**src/rtl/dma_arbiter.sv**
```systemverilog
// dma_arbiter: three-way round-robin arbiter in front of a single shared DMA port.
// Requesters: 0 = load block, 1 = pool layer, 2 = store/writeback.
// The owner's access is issued combinationally in the cycle it is acked, and
// read data is flagged with rvalid one cycle after a read ack.
// Optional feature macro: DMA_ARB_BURST_LIMIT_EN. When defined, a grant is
// released after MAX_BURST consecutive acks if another requester is waiting.
// When undefined, a grant is held until the owner drops its request.
module dma_arbiter #(
    parameter int ADDR_W    = 16,
    parameter int DATA_W    = 16,
    parameter int MAX_BURST = 16
) (
    input  logic                  clk,
    input  logic                  reset,
    input  logic [2:0]            req,
    input  logic [2:0]            req_rw,
    input  logic [3*ADDR_W-1:0]   req_addr,
    input  logic [3*DATA_W-1:0]   req_wdata,
    output logic [2:0]            gnt,
    output logic [2:0]            ack,
    output logic [2:0]            rvalid,
    output logic [DATA_W-1:0]     rdata,
    output logic                  dma_enable,
    output logic                  dma_rw,
    output logic [ADDR_W-1:0]     dma_addr,
    output logic [DATA_W-1:0]     dma_wdata,
    input  logic [DATA_W-1:0]     dma_rdata
);

    typedef enum logic {
        IDLE  = 1'b0,
        GRANT = 1'b1
    } state_t;

    // The burst counter is 8 bits wide, so the limit must fit in 1..255.
    if (MAX_BURST < 1 || MAX_BURST > 255) begin : g_bad_max_burst
        $error("dma_arbiter: MAX_BURST must be in 1..255");
    end

    state_t       state;
    logic [1:0]   owner;
    logic [1:0]   last_owner;
    logic [2:0]   gnt_q;
    logic [2:0]   rvalid_q;

    logic         owner_req;
    logic         owner_rw;
    logic [ADDR_W-1:0] owner_addr;
    logic [DATA_W-1:0] owner_wdata;
    logic [2:0]   owner_mask;
    logic         issue;
    logic         others_req;
    logic [1:0]   winner;

`ifdef DMA_ARB_BURST_LIMIT_EN
    localparam logic [7:0] BURST_LAST = 8'(MAX_BURST - 1);
    logic [7:0]   burst_cnt;
`endif

    // Round-robin pick: search starts at the requester after the last owner.
    function automatic logic [1:0] rr_pick(input logic [2:0] r, input logic [1:0] last);
        logic [1:0] first;
        logic [1:0] second;
        logic [1:0] third;
        case (last)
            2'd0:    begin first = 2'd1; second = 2'd2; third = 2'd0; end
            2'd1:    begin first = 2'd2; second = 2'd0; third = 2'd1; end
            default: begin first = 2'd0; second = 2'd1; third = 2'd2; end
        endcase
        if (r[first])       return first;
        else if (r[second]) return second;
        else                return third;
    endfunction

    assign winner = rr_pick(req, last_owner);

    // Select the current owner's request, direction, address and write data.
    always_comb begin
        // NOTE: every signal gets a default before the case so no latch is inferred.
        owner_req   = 1'b0;
        owner_rw    = 1'b0;
        owner_addr  = '0;
        owner_wdata = '0;
        owner_mask  = 3'b000;
        case (owner)
            2'd0: begin
                owner_req   = req[0];
                owner_rw    = req_rw[0];
                owner_addr  = req_addr[0*ADDR_W +: ADDR_W];
                owner_wdata = req_wdata[0*DATA_W +: DATA_W];
                owner_mask  = 3'b001;
            end
            2'd1: begin
                owner_req   = req[1];
                owner_rw    = req_rw[1];
                owner_addr  = req_addr[1*ADDR_W +: ADDR_W];
                owner_wdata = req_wdata[1*DATA_W +: DATA_W];
                owner_mask  = 3'b010;
            end
            2'd2: begin
                owner_req   = req[2];
                owner_rw    = req_rw[2];
                owner_addr  = req_addr[2*ADDR_W +: ADDR_W];
                owner_wdata = req_wdata[2*DATA_W +: DATA_W];
                owner_mask  = 3'b100;
            end
            default: ;
        endcase
    end

    // An access is issued only while granted, the owner is requesting and reset is low.
    assign issue      = (state == GRANT) && owner_req && !reset;
    assign others_req = |(req & ~owner_mask);

    assign ack        = issue ? owner_mask : 3'b000;
    assign dma_enable = issue;
    assign dma_rw     = issue & owner_rw;
    assign dma_addr   = issue ? owner_addr  : '0;
    assign dma_wdata  = issue ? owner_wdata : '0;

    // Registered outputs are also masked by reset so they read zero during the
    // very first reset cycle, before the synchronous clear has taken effect.
    assign gnt    = reset ? 3'b000 : gnt_q;
    assign rvalid = reset ? 3'b000 : rvalid_q;
    assign rdata  = reset ? '0     : dma_rdata;

    // Arbitration FSM, grant register, burst counter and read-valid pipeline.
    always_ff @(posedge clk) begin
        // NOTE: sequential state uses non-blocking assignments so every register
        // samples the pre-edge values, independent of statement order.
        if (reset) begin
            state      <= IDLE;
            owner      <= 2'd0;
            last_owner <= 2'd2;
            gnt_q      <= 3'b000;
            rvalid_q   <= 3'b000;
`ifdef DMA_ARB_BURST_LIMIT_EN
            burst_cnt  <= 8'd0;
`endif
        end else begin
            // Write acks carry no return data, so only read acks raise rvalid.
            rvalid_q <= ack & {3{~owner_rw}};
            case (state)
                IDLE: begin
                    if (|req) begin
                        owner <= winner;
                        gnt_q <= 3'b001 << winner;
                        state <= GRANT;
`ifdef DMA_ARB_BURST_LIMIT_EN
                        burst_cnt <= 8'd0;
`endif
                    end
                end
                GRANT: begin
                    if (!owner_req) begin
                        state      <= IDLE;
                        gnt_q      <= 3'b000;
                        last_owner <= owner;
                    end
`ifdef DMA_ARB_BURST_LIMIT_EN
                    else if (burst_cnt == BURST_LAST) begin
                        if (others_req) begin
                            state      <= IDLE;
                            gnt_q      <= 3'b000;
                            last_owner <= owner;
                        end
                        burst_cnt <= 8'd0;
                    end else begin
                        burst_cnt <= burst_cnt + 8'd1;
                    end
`endif
                end
                default: state <= IDLE;
            endcase
        end
    end

endmodule

```
**config.mk**
```make
export PLATFORM = ihp-sg13g2
export DESIGN_NAME = dma_arbiter
export DESIGN_NICKNAME = d
export VERILOG_FILES = /design/src/rtl/dma_arbiter.sv
export SDC_FILE = /design/constraint.sdc
export NUM_CORES = 1
export LEC_CHECK = 0
export BUFFER_PORTS_ARGS = -buffer_cell sg13g2_buf_2
export CORE_ASPECT_RATIO = 0.7
export CORE_MARGIN = 20
export CORE_UTILIZATION = 34
export DETAILED_ROUTE_END_ITERATION = 6
export HOLD_SLACK_MARGIN = 0.03
export PLACE_DENSITY_LB_ADDON = 0.25
export SYNTH_ARGS = -nofsm -noshare
export SYNTH_HDL_FRONTEND = slang
export SYNTH_SLANG_ARGS = --single-unit
```
**constraint.sdc**
```tcl
create_clock -name clk -period 1 [get_ports clk]
set_clock_uncertainty 0.05 [all_clocks]
set_input_delay 0.2 -clock clk [delete_from_list [all_inputs] [get_ports clk]]
set_output_delay 0.2 -clock clk [all_outputs]
set_load 0.01 [all_outputs]
```
==> results of run 1 <==
-- state kept, by name, indices dropped and copies added, names as in the netlist --
signal,cells
gnt_q,3
state,1
rvalid_q,3
last_owner,2
owner,2
-- final timing paths --
path | start | to | slack, ps
max reg2reg | state | gnt_q[2] | -10
min | reset | state | 240
min reg2reg | gnt_q[1] | gnt_q[1] | 260
max | owner[0] | dma_wdata[13] | -290
-- synthesized netlist by cell type --
| master | instances |
|---|---|
| sg13g2_tiehi | 1 |
| sg13g2_nand2b_2 | 1 |
| sg13g2_nor2b_2 | 1 |
| sg13g2_buf_16 | 1 |
| sg13g2_a21oi_1 | 7 |
| sg13g2_inv_8 | 1 |
| sg13g2_or4_1 | 1 |
| sg13g2_buf_8 | 7 |
| sg13g2_or2_1 | 1 |
| sg13g2_nand2b_1 | 4 |
| sg13g2_inv_1 | 6 |
| sg13g2_mux2_2 | 1 |
| sg13g2_a221oi_1 | 2 |
| sg13g2_dlygate4sd1_1 | 1 |
| sg13g2_nand2_1 | 45 |
| sg13g2_a22oi_1 | 33 |
| sg13g2_nor4_2 | 2 |
| sg13g2_buf_1 | 4 |
| sg13g2_o21ai_1 | 7 |
| sg13g2_nor4_1 | 1 |
| sg13g2_and4_1 | 1 |
| sg13g2_dfrbpq_1 | 11 |
| sg13g2_nor3_1 | 1 |
| sg13g2_mux2_1 | 13 |
| sg13g2_and2_1 | 1 |
| sg13g2_nand2_2 | 1 |
| sg13g2_buf_2 | 3 |
| sg13g2_nand3b_1 | 3 |
| sg13g2_buf_4 | 1 |
| sg13g2_nor2b_1 | 32 |
| sg13g2_nor2_1 | 15 |
-- area by class of cell --
class / count / area, sq um
Timing Repair Buffer: 235 / 2459
Fill cell: 378 / 2047
Multi-Input combinational cell: 173 / 1858
Sequential cell: 11 / 544.3
Tie cell: 11 / 79.83
Inverter: 7 / 50.80
Clock buffer: 3 / 43.55
Clock inverter: 1 / 5.443
-- cells by family (layout without fill, tap and decap cells) --
family | after synthesis | in the layout | synth area share (%)
compound gates | 49 | 49 | 19.68
buf+inv | 24 | 246 | 13.27
mux | 14 | 14 | 9.796
flops | 11 | 11 | 20.63
simple gates | 110 | 110 | 36.34
other cells | 1 | 11 | 0.2779
-- what timing repair did --
| item | 4_1_cts | 5_1_grt |
|---|---|---|
| pin swaps | 15 | 17 |
| hold endpoints to repair | 0 | 0 |
| setup buffers | 7 | 14 |
| hold buffers | 0 | 0 |
| setup endpoints to repair | 54 | 49 |
| resized for setup | 28 | 25 |
-- worst reg2reg max path: cells and delay by family, from the launching register on --
family,cells,stage delay [ps]
flip-flops,1,200
AND/OR/NAND/NOR,2,290
AO/OA/AOI/OAI,2,170
buffers and inverters,2,190
-- routing by layer --
metal | vias up | share of wire, % | GRT usage (%)
Metal2 | 1028 | 51 | 21.32
Metal5 | - | 0 | 0
Metal3 | 55 | 46 | 15.19
Metal4 | 0 | 2.6 | 0
Metal1 | 1182 | - | -
-- metrics by stage --
step | std cells | instance area [sq um]
CTS | 440 | 4901
finish | 441 | 5040
floorplan | 219 | 2729
detailed placement | 429 | 4654
global placement | 429 | 4654
global route | 441 | 5040
-- power by group --
group          total [mW]  internal [mW]  switching [mW]
clock network       0.217          0.114           0.104
logic               0.701          0.401           0.300
registers           0.651          0.632          0.0190
==> results.md, run 1 <==
Synthesis:
- The number of distinct library cells after synthesis is 31.
- Summing the sequential cell areas from Yosys gives about a fifth of the chip area.
- The post-synthesis cell area is ~2600 sq um.
- In the post-synthesis netlist, the biggest area contributors are sg13g2_dfrbpq_1 (21%), sg13g2_a22oi_1 (14%), sg13g2_nand2_1 (13%).
- The count of warnings emitted by yosys is 1.
- The proportion of netlist area held by the largest area contributor is roughly a fifth.
- A synthesized cell averages between 10 and 15 sq um.
- Counting flops and latches in the post-synthesis netlist gives 11.
- sg13g2_dfrbpq_1 takes more of the synthesized area than any other cell.
- Synthesis produced a netlist whose cell count is approximately 210.

Route:
- The detailed-routed wire length on Metal4 is 306 um.
- The total Metal3 wirelength after detailed routing is around 5400 um.
- Once detail routing completed, the nets flagged for antenna violations numbered 0.
- Dividing the detail-routed wire length by the instance count gives about 27 um.
- For this block, wires on Metal2 add up to roughly 6000 um.
- The count of vias placed by the detailed router is roughly 2300.
- The final wirelength is between 10000 and 15000 um.
- The first detailed-routing pass ran for 4 iterations.
- The via density per instance is roughly 5.1.
- After detailed routing, the number of remaining DRC violations is 0.
- The number of DRC markers after the initial detailed-route iteration is 76.

STA:
- At the pin with the least slew margin, the transition time is about 170 ps.
- Setup repair after global routing could not meet its margin everywhere.
- The tightest hold margin is roughly 240 ps.
- Dividing the final minimum period by the clock period gives 129.2%.
- Setup violations remaining at the end of the flow were counted as 39.
- The normalized max-slew margin is slightly above 90%.
- The max-slew violation total from the final report is 0.
- After layout, the minimum clock period comes to approximately 1300 ps.
- After layout, the worst setup slack is -292.0 ps.
- The top achievable clock speed is around 770 MHz.
- The max-fanout violation count is 0.
- After routing, the total negative slack on setup checks comes to -9789 ps.
- The final number of hold-violating endpoints is 0.

Die:
- The core area is roughly 7100 sq um.
- The area enclosed by the die boundary is 16410 sq um.
- After floorplanning, the core was divided into 18 placement rows.
- The design received a total of 0 well taps at floorplan.
- Measured along the y axis, the die boundary spans around 110 um.
- Pin placement for this block handled 179 I/O pins.
- The horizontal extent of the die is 144.8 um.
- The effective utilization at floorplan is between 30 and 40%.

Clocking:
- Clock-pin slew was measured on the worst setup and hold paths at 50 ps.
- The number of buffers inserted during clock tree synthesis is 3.
- The clock insertion delay at the later pin of the skew report is 170 ps.
- The tree built by TritonCTS fans out to 11 sinks.
- The CTS tree is done.
- The H-tree depth is 1.
- The cell sitting at the root of the clock tree is a sg13g2_buf_4.
- In this run the deepest clock path goes through 2 buffers.

Outcome:
- The run finished, with violations left.
- The checks that failed: negative setup slack.

Job:
- The max-cap check violation count is 0.

Final layout:
- The share of cells above drive strength 1 is roughly 59%.
- The number of antenna diodes in the final layout is 0.
- The final cell utilization of the core is between 70% and 80%.
- The library cells used most frequently in the layout, excluding fill and tap cells, are sg13g2_buf_2 (187), sg13g2_a22oi_1 (33), sg13g2_nor2b_1 (29), sg13g2_nand2_2 (26), sg13g2_buf_1 (25).
- The library cell used most frequently in the layout, excluding fill and tap cells, is sg13g2_buf_2.
- The layout net count is about 560.
- From synthesis to final layout, the design area changed by 92.92%.

Worst setup path:
- The total number of cells along the worst setup path is 7.
- The sort of element at the start of the critical path is a flop.
- At the worst endpoint, the arrival time is between 1000 and 1500 ps.
- The number of buffers and inverters on the critical path is 4.
- The endpoint required time on the critical path is between 700 and 800 ps.
- Along the worst path, the maximum fanout reaches 8.
- The largest stage delay on the critical path is around 240 ps.
- The cell with the biggest individual delay on the critical path is sg13g2_dfrbpq_2.
- The largest delay contributor family on the critical path is buffers and inverters.
- The worst register-to-register path has a depth of 6.
- Traced cell by cell, the critical path runs through inv_8 > nor4_2 > buf_8 > buf_2 > a22oi_1 > nand2_2 > buf_8.
- The critical path is of the reg -> out type.
- The cell occurring most often along the worst timing path is sg13g2_buf_8.
- The element type at the critical path end is a primary output.

Min path:
- In this run the worst hold path is classified as in -> reg.
- The worst hold path was traced through 3 stages.

Power and ir drop:
- The design draws 1.569 mW.
- The static leakage is about 170 nW.
- Dividing total power by cell area gives a power density of 311.3 nW/um^2.
- The highest ir drop seen on vdd is between 4 and 5 mV.

Placement:
- The routability-driven placement congestion ratio is roughly 0.62.
- The worst-case setup slack after placement is -243.1 ps.
- After legalization and detailed placement, the total HPWL measured between 10000 and 15000 um.
- The count of buffers inserted at the top-level ports is about 180.

Global routing:
- The number of antenna violations at the first check in global routing came to 0.
- The largest net degree at the start of global routing is 9.
- The total overflow left after global routing is 0.
- The overall track demand over capacity in global routing is ~9%.
- The via count of the first global-routing pass came to approximately 2300.
- The wire length of the first global-routing pass is between 15000 and 20000 um.
No activity file was read; power rests on OpenSTA's default activity.
==> run 2: changes to the inputs <==
Settings changed: CELL_PAD_IN_SITES_DETAIL_PLACEMENT set to 2, CELL_PAD_IN_SITES_GLOBAL_PLACEMENT set to 2, CORE_UTILIZATION 34 to 16.
==> run 2 against run 1 <==
The run still ends with negative setup slack unresolved. Routed wire length grew 17%. Sequential power is essentially flat. Clock power grew 62%. Critical path type unchanged. Largest cell class unchanged.
==> results.md, run 2 (synthesis gave the netlist of run 1 again) <==
Outcome:
- The flow ran to the end, but the final reports show violations.
- The checks that failed: negative setup slack.

Power and ir drop:
- The power density over cell area is roughly 350 nW/um^2.
- The switching power as a share of total power is a little over a quarter.
- The worst-case IR drop observed on VDD is approximately 11 mV.
- The clock share of power is roughly 20%.
- Summed over all nets, the switching power comes to 0.4603 mW.
- The completed layout was analyzed and its total power is 1.763 mW.
- The static leakage is just under 700 nW.
- Sequential cells account for between 30% and 40% of the total power.
- The internal portion of the total power is approximately 1.3 mW.
- Combinational cells account for a little over two fifths of the total power.

STA:
- The max-fanout violation count is 0.
- The number of failing setup endpoints in the final timing report is 42.
- Setup repair after global routing could not meet its margin everywhere.
- The clock period minus worst slack is between 1000 and 1500 ps.
- After layout, the worst setup slack is -269.5 ps.
- The post-route setup TNS is -8931 ps.
- The final number of hold-violating endpoints was 0.
- Measured against its own limit, the worst slew margin works out to between 90% and 100%.
- The max-slew violation total from the final report was 0.
- The top achievable clock speed is around 790 MHz.
- At the pin with the least slew margin, the transition time is ~170 ps.
- The part of the cycle the worst path needs is 126.9%.

Worst setup path:
- The setup slack of the most critical reg-to-reg path is -30 ps.
- The element type at the critical path end is a primary output.
- For the worst setup path, the data arrival time is 1020 ps.
- The largest stage delay on the critical path is ~190 ps.
- The endpoint required time on the critical path is 750 ps.
- On the critical path, the stage with the largest delay is an instance of sg13g2_dfrbpq_2.
- The endpoint of the worst register-to-register path is last_owner[1].
- The worst setup path category is reg -> out.
- Together, buffers and inverters on the worst path number 3.
- The critical path goes through nand2b_2 > nor4_2 > buf_2 > buf_2 > a22oi_1 > nand2_1 > buf_2.
- The number of cells traversed by the worst register-to-register path is 5.
- The largest delay contributor family on the critical path is buffers and inverters.
- The sort of element at the start of the critical path is a flop.
- The largest fanout on the critical path is 4.
- The worst setup path endpoint is dma_addr[12].
- Counting buffers and inverters, the worst setup path is 7 cells deep.
- The critical path startpoint is state.
- By instance count, the cell type seen most on the critical path is sg13g2_buf_2.
- The start of the worst register-to-register path is owner[1].

Placement:
- The count of buffers inserted at the top-level ports is 178.
- The routability-driven placement congestion ratio is approximately 0.6.
- Once placement finished, the instance area stood at between 4000 and 5000 sq um.
- The half-perimeter wire length after detailed placement is between 10000 and 15000 um.

Route:
- The via density per instance is 4.982.
- The number of DRC markers after the initial detailed-route iteration is 70.
- The pre-antenna-repair detailed-routing pass consisted of 4 iterations.
- After detailed routing, the total wire length is roughly 14000 um.
- Once detail routing completed, the nets flagged for antenna violations numbered 0.
- The number of remaining DRC errors is 0.
- The count of vias placed by the detailed router is 2222.
- The detailed-route wire length per cell is 30.82 um.

Final layout:
- The share of cells above drive strength 1 is 54.48%.
- 0 antenna diodes ended up in the layout.
- In the layout the commonest cells are sg13g2_buf_2 (186), sg13g2_nand2_1 (45), sg13g2_a22oi_1 (33), sg13g2_nor2b_1 (30), sg13g2_buf_1 (26).
- The library cell used most frequently in the layout, excluding fill and tap cells, is sg13g2_buf_2.
- The largest registers in the layout are gnt_q: 3 flops, rvalid_q: 3 flops.
- The layout net count is 567.
- The synthesis-to-finish area growth is 95.49%.
- The finished cells cover about 5000 sq um.
- Fill cells in the final layout number approximately 1200.

Min path:
- The tightest min-delay check is of the reg -> reg type.

Die:
- The floorplan has 27 rows.
- For this configuration, the core starts out at a cell density of between 10% and 20%.
- The core area is between 15000 and 20000 sq um.
- The number of top-level pins is about 180.
- The well tap count is 0.
- The horizontal extent of the die is about 190 um.
- The area enclosed by the die boundary is about 28000 sq um.
- The die extent in y is about 150 um.

Clocking:
- Clock tree synthesis selected as its root buffer the cell sg13g2_buf_8.
- The clock net sink count is 11.
- The longest clock path from root to sink contains 2 buffers.
- The H-tree depth is 1.
- TritonCTS built the clock tree.
- The clock transition at the registers of the reported paths is roughly 30 ps.
- The later pin in the worst-skew pair is clocked with a latency of approximately 130 ps.
- The number of buffers inserted during clock tree synthesis is 3.

Global routing:
- The via count of the first global-routing pass was 2547.
- The busiest layer in global routing is Metal2.
- The global route total overflow is 0.
- The largest net degree at the start of global routing is 9.
- Global routing used 13.73% of the available Metal2 tracks.
- Global routing consumed, over all layers together, around 6% of the routing resources.
- The first global-routing pass estimated 19350 um of wire.
- Global routing consumed, on the Metal3 layer, roughly 11% of the routing resources.
- The number of antenna violations at the first check in global routing is 0.
- The Metal4 layer usage reported by global route is 0%.

Job:
- The max-cap check violation count is 0.
## run 2: cell count changes in the layout (fill, tap and decap cells not counted), moves of 3 or more
cell,previous run,this run
sg13g2_nand2_2,26,1
sg13g2_nor2_2,7,11
sg13g2_nor2_1,8,4
sg13g2_nand2_1,20,45
sg13g2_buf_8,17,25
sg13g2_buf_4,6,3
## run 2: how the worst min path moves through the flow
stage | depth (start not counted) | to | startpoint | slack (ps)
2_1_floorplan | 2 | gnt_q[1] | gnt_q[1] | 230
3_3_place_gp | 2 | gnt_q[2] | gnt_q[2] | 240
3_5_place_dp | 2 | gnt_q[1] | gnt_q[1] | 250
4_1_cts | 2 | gnt_q[1] | gnt_q[1] | 260
5_1_grt | 2 | gnt_q[1] | gnt_q[1] | 270
6_report | 2 | gnt_q[1] | gnt_q[1] | 250
## run 2: layer usage
| layer | up-vias | routed length [um] | part of all wire [%] |
|---|---|---|---|
| Metal1 | 1193 | - | - |
| Metal2 | 1012 | 6904 | 50 |
| Metal4 | 0 | 181 | 1.3 |
| Metal3 | 17 | 6660 | 48 |
| Metal5 | - | 0 | 0 |
## run 2: final cells by class
type,instances,area [sq um],area share [%]
tie,11,79.83,1.563
sequential,11,544.3,10.66
clock inverter,1,5.443,0.1066
multi-input combinational,173,1776,34.78
clock buffer,3,70.76,1.385
inverter,7,56.25,1.101
timing repair buffer,240,2575,50.41
## run 2: repair_timing
action                     CTS  global route
setup buffers               14             5
resized for setup           28            19
setup endpoints to repair   52            61
hold buffers                 0             0
pin swaps                    7            24
## run 2: power by group through the flow
| stage | clock network, mW | registers (mW) | logic (mW) |
|---|---|---|---|
| 2_1_floorplan | 0 | 0.648 | 0.332 |
| 3_3_place_gp | 0 | 0.652 | 0.660 |
| 3_5_place_dp | 0 | 0.652 | 0.676 |
| 4_1_cts | 0.363 | 0.648 | 0.740 |
| 5_1_grt | 0.383 | 0.653 | 0.827 |
| 6_report | 0.352 | 0.649 | 0.762 |
## run 2: stage by stage
stage / hold slack, ps / utilization (%) / std cells / setup WS, ps
2_1_floorplan: 230.9 / - / 219 / -84.66
3_3_place_gp: 244.5 / 29.95 / 430 / -271.3
3_5_place_dp: 248.7 / 29.95 / 430 / -300.5
4_1_cts: 257.7 / 32.18 / 446 / -316.1
5_1_grt: 272.1 / 32.89 / 446 / -366.6
6_report: 249.2 / 32.89 / 446 / -269.5
## run 2: worst register-to-register path, stage delays in order (launching register included)
cell and delay, ps:
sg13g2_dfrbpq_2 230, sg13g2_mux2_1 180, sg13g2_mux2_2 160, sg13g2_buf_2 90, sg13g2_o21ai_1 90, sg13g2_nand3b_1 100
==> run 3: changes to the inputs <==
Settings changed: MAX_ROUTING_LAYER set to Metal4, TNS_END_PERCENT set to 50.
==> run 3 against run 2 <==
The flow still finishes with violations (negative setup slack). Clock power about the same. Utilization increased by 0.25 points. Combinational power decreased by 0.9%. Register-to-register slack got worse by 180 ps. Total power decreased by 0.22%. Sequential share of layout area decreased by 0.079 points. Via count decreased by 2.3%. Routed wire length increased by 0.90%. Setup slack improved by 7.6 ps. Flip-flop and latch count unchanged. Non-clock buffer count increased by 6. Largest cell class unchanged.
==> results.md, run 3 (synthesis gave the netlist of run 1 again) <==
Min path:
- The worst hold path terminates at gnt_q[1].
- The worst min-delay path class is in -> reg.
- The worst hold path startpoint is reset.
- The worst hold path was traced through 3 stages.

Final layout:
- In the layout the commonest cells are sg13g2_buf_2 (190), sg13g2_buf_1 (34), sg13g2_a22oi_1 (33), sg13g2_nand2_1 (28), sg13g2_nor2b_1 (27).
- The share of cells above drive strength 1 is a little under three fifths.
- Leaving out fill and tap cells, the most frequent cell in the layout is sg13g2_buf_2.
- In the final layout, the registers with the most flip-flops are gnt_q: 3 flops, rvalid_q: 3 flops.
- The synthesis-to-finish area growth is 96.94%.
- The count of placed standard cells in the final layout, fillers left out is between 400 and 500.
- The layout net count is approximately 570.
- The diode insertion count for antenna repair is 0.

Route:
- Detailed routing placed a total of 21 um of wire on Metal4.
- The count of antenna-violating nets left after detailed routing is 0.
- The via density per instance is between 4 and 5.
- In the routed design, unresolved DRC markers number 0.
- The pre-antenna-repair detailed-routing pass consisted of 4 iterations.
- Detailed routing placed a total of around 7200 um of wire on Metal3.
- For this block, the initial DRC count from the detailed router was 61.
- The routed length on Metal2 is 6653 um.
- The final wirelength is 13870 um.
- The count of vias placed by the detailed router is 2172.
- After detailed routing, the average wire length per cell comes to ~31 um.

STA:
- Setup repair after global routing could not meet its margin everywhere.
- The clock period minus worst slack is about 1300 ps.
- Setup total negative slack on the finished layout was measured at -9134 ps.
- For the pin with the worst max-slew slack, the measured transition is between 200 and 250 ps.
- The top achievable clock speed is approximately 790 MHz.
- Setup violations remaining at the end of the flow were counted as between 40 and 50.
- The max-slew violation total from the final report came to 0.
- The part of the cycle the worst path needs is 126.2%.
- The normalized max-slew margin is 91.50%.
- The minimum setup slack in the final design is -261.9 ps.
- The final number of hold-violating endpoints is 0.
- The max-fanout violation count is 0.

Placement:
- The number of cells after detailed placement is between 400 and 500.
- After legalization and detailed placement, the total HPWL measured between 10000 and 15000 um.
- The routability-driven placement congestion ratio is 0.7434.
- The count of buffers inserted at the top-level ports is approximately 180.

Worst setup path:
- On the worst path, the slowest cell contributes a delay of about 210 ps.
- The worst register-to-register path begins at owner[1].
- The slowest stage of the critical path belongs to the cell sg13g2_dfrbpq_2.
- Along the worst path, the maximum fanout reaches 7.
- The setup slack of the most critical reg-to-reg path is -210 ps.
- Counting cells, the worst reg-to-reg path comes to 11.
- The sort of element at the start of the critical path is a flop.
- The endpoint of the worst register-to-register path is rvalid_q[2].
- The cell occurring most often along the worst timing path is sg13g2_buf_2.
- For the worst setup path, the data arrival time is roughly 1000 ps.
- The worst setup path category is reg -> out.
- The element type at the critical path end is a primary output.
- Walking the worst path, the cells encountered are buf_1 > nor4_2 > buf_8 > buf_2 > a22oi_1 > nand2_1 > buf_2.
- At the worst endpoint, the required time is about 750 ps.

Clocking:
- The number of buffers inserted during clock tree synthesis is 3.
- TritonCTS built the clock tree.
- CTS placed an instance of sg13g2_buf_8 at the clock tree root.
- In this run, post-CTS hold repair placed 0 buffers.
- The deepest clock path buffer count is 2.
- For this design, the sink count on the clock tree is 11.
- After clock tree synthesis, the clock-pin slew on the worst setup and hold paths is approximately 30 ps.
- The clock reaches the later pin of the worst-skew pair after about 130 ps.
- The H-tree depth is 1.

Global routing:
- After global routing the overflow that remains totals 0.
- The via count of the first global-routing pass was around 2500.
- The number of antenna violations at the first check in global routing is 0.
- The overall track demand over capacity in global routing is between 8 and 9%.
- The wire length of the first global-routing pass is roughly 19000 um.
- Entering global routing, the biggest net connects 9 pins.

Die:
- around 180 I/O pins were placed.
- The die extent in y is 146.9 um.
- The effective utilization at floorplan is between 10% and 20%.
- The core area is roughly 16000 sq um.
- The area enclosed by the die boundary is roughly 28000 sq um.
- For this floorplan the total number of well-tap instances is 0.
- The number of placement rows is 27.
- The horizontal extent of the die is around 190 um.

Power and ir drop:
- The highest ir drop seen on vdd is 4.784 mV.
- The analysis attributes to cell leakage a power of between 600 and 700 nW.
- The power density over cell area is ~340 nW/um^2.

Outcome:
- The final reports fail on negative setup slack.
- The flow ran to the end, but the final reports show violations.

Job:
- The max-cap check violation count is 0.
run 3: power by group:
| group | internal [mW] | switching (mW) |
|---|---|---|
| registers | 0.634 | 0.0180 |
| logic | 0.431 | 0.324 |
| clock network | 0.224 | 0.127 |
run 3: worst max-delay path: cells and delay by family (launching register included):
kind                   cells  cell delay (ps)
buffers and inverters      4              370
flip-flops                 1              210
AO/OA/AOI/OAI              1               80
AND/OR/NAND/NOR            2              210
run 3: stage by stage:
| stage | hold slack (ps) | utilization (%) | setup slack [ps] | area [sq um] | total power [mW] |
|---|---|---|---|---|---|
| floorplan | 230.9 | - | -85.73 | 2685 | 0.9649 |
| global placement | 251.4 | 29.77 | -222.3 | 4623 | 1.298 |
| detailed placement | 259.0 | 29.77 | -235.8 | 4623 | 1.315 |
| CTS | 263.7 | 32.64 | -259.7 | 5069 | 1.752 |
| global route | 257.9 | 33.13 | -322.0 | 5146 | 1.847 |
| finish | 243.9 | 33.13 | -261.9 | 5146 | 1.759 |
run 3: repair_timing:
action,CTS,global route
cloned,0,0
resized for setup,50,15
setup buffers,13,4
pin swaps,23,15
endpoints found under the setup margin,64,68
run 3: area by class of cell:
class	count	area, sq um
tie cells	11	79.83
inverters	7	56.25
flip-flops and latches	11	544.3
clock buffers	3	70.76
fillers	1188	10380
multi-input cells	173	1840
repair buffers	246	2549
clock inverters	1	5.443
run 3: per-layer routing:
layer   vias up  track usage, %  part of all wire, %
Metal5        -               -                    0
Metal1     1207               -                    -
Metal3        2           11.39                   52
Metal4        0               0                 0.15
Metal2      963           13.42                   48
run 3: worst max-delay path by stage:
stage,from,to,slack (ps),cells after the start
after floorplan,state,dma_addr[13],-90,6
after global placement,reset,dma_addr[13],-220,8
after detailed placement,reset,dma_addr[2],-240,8
after CTS,state,dma_addr[2],-260,7
after global routing,state,dma_addr[13],-320,7
final,owner[1],dma_wdata[13],-260,7
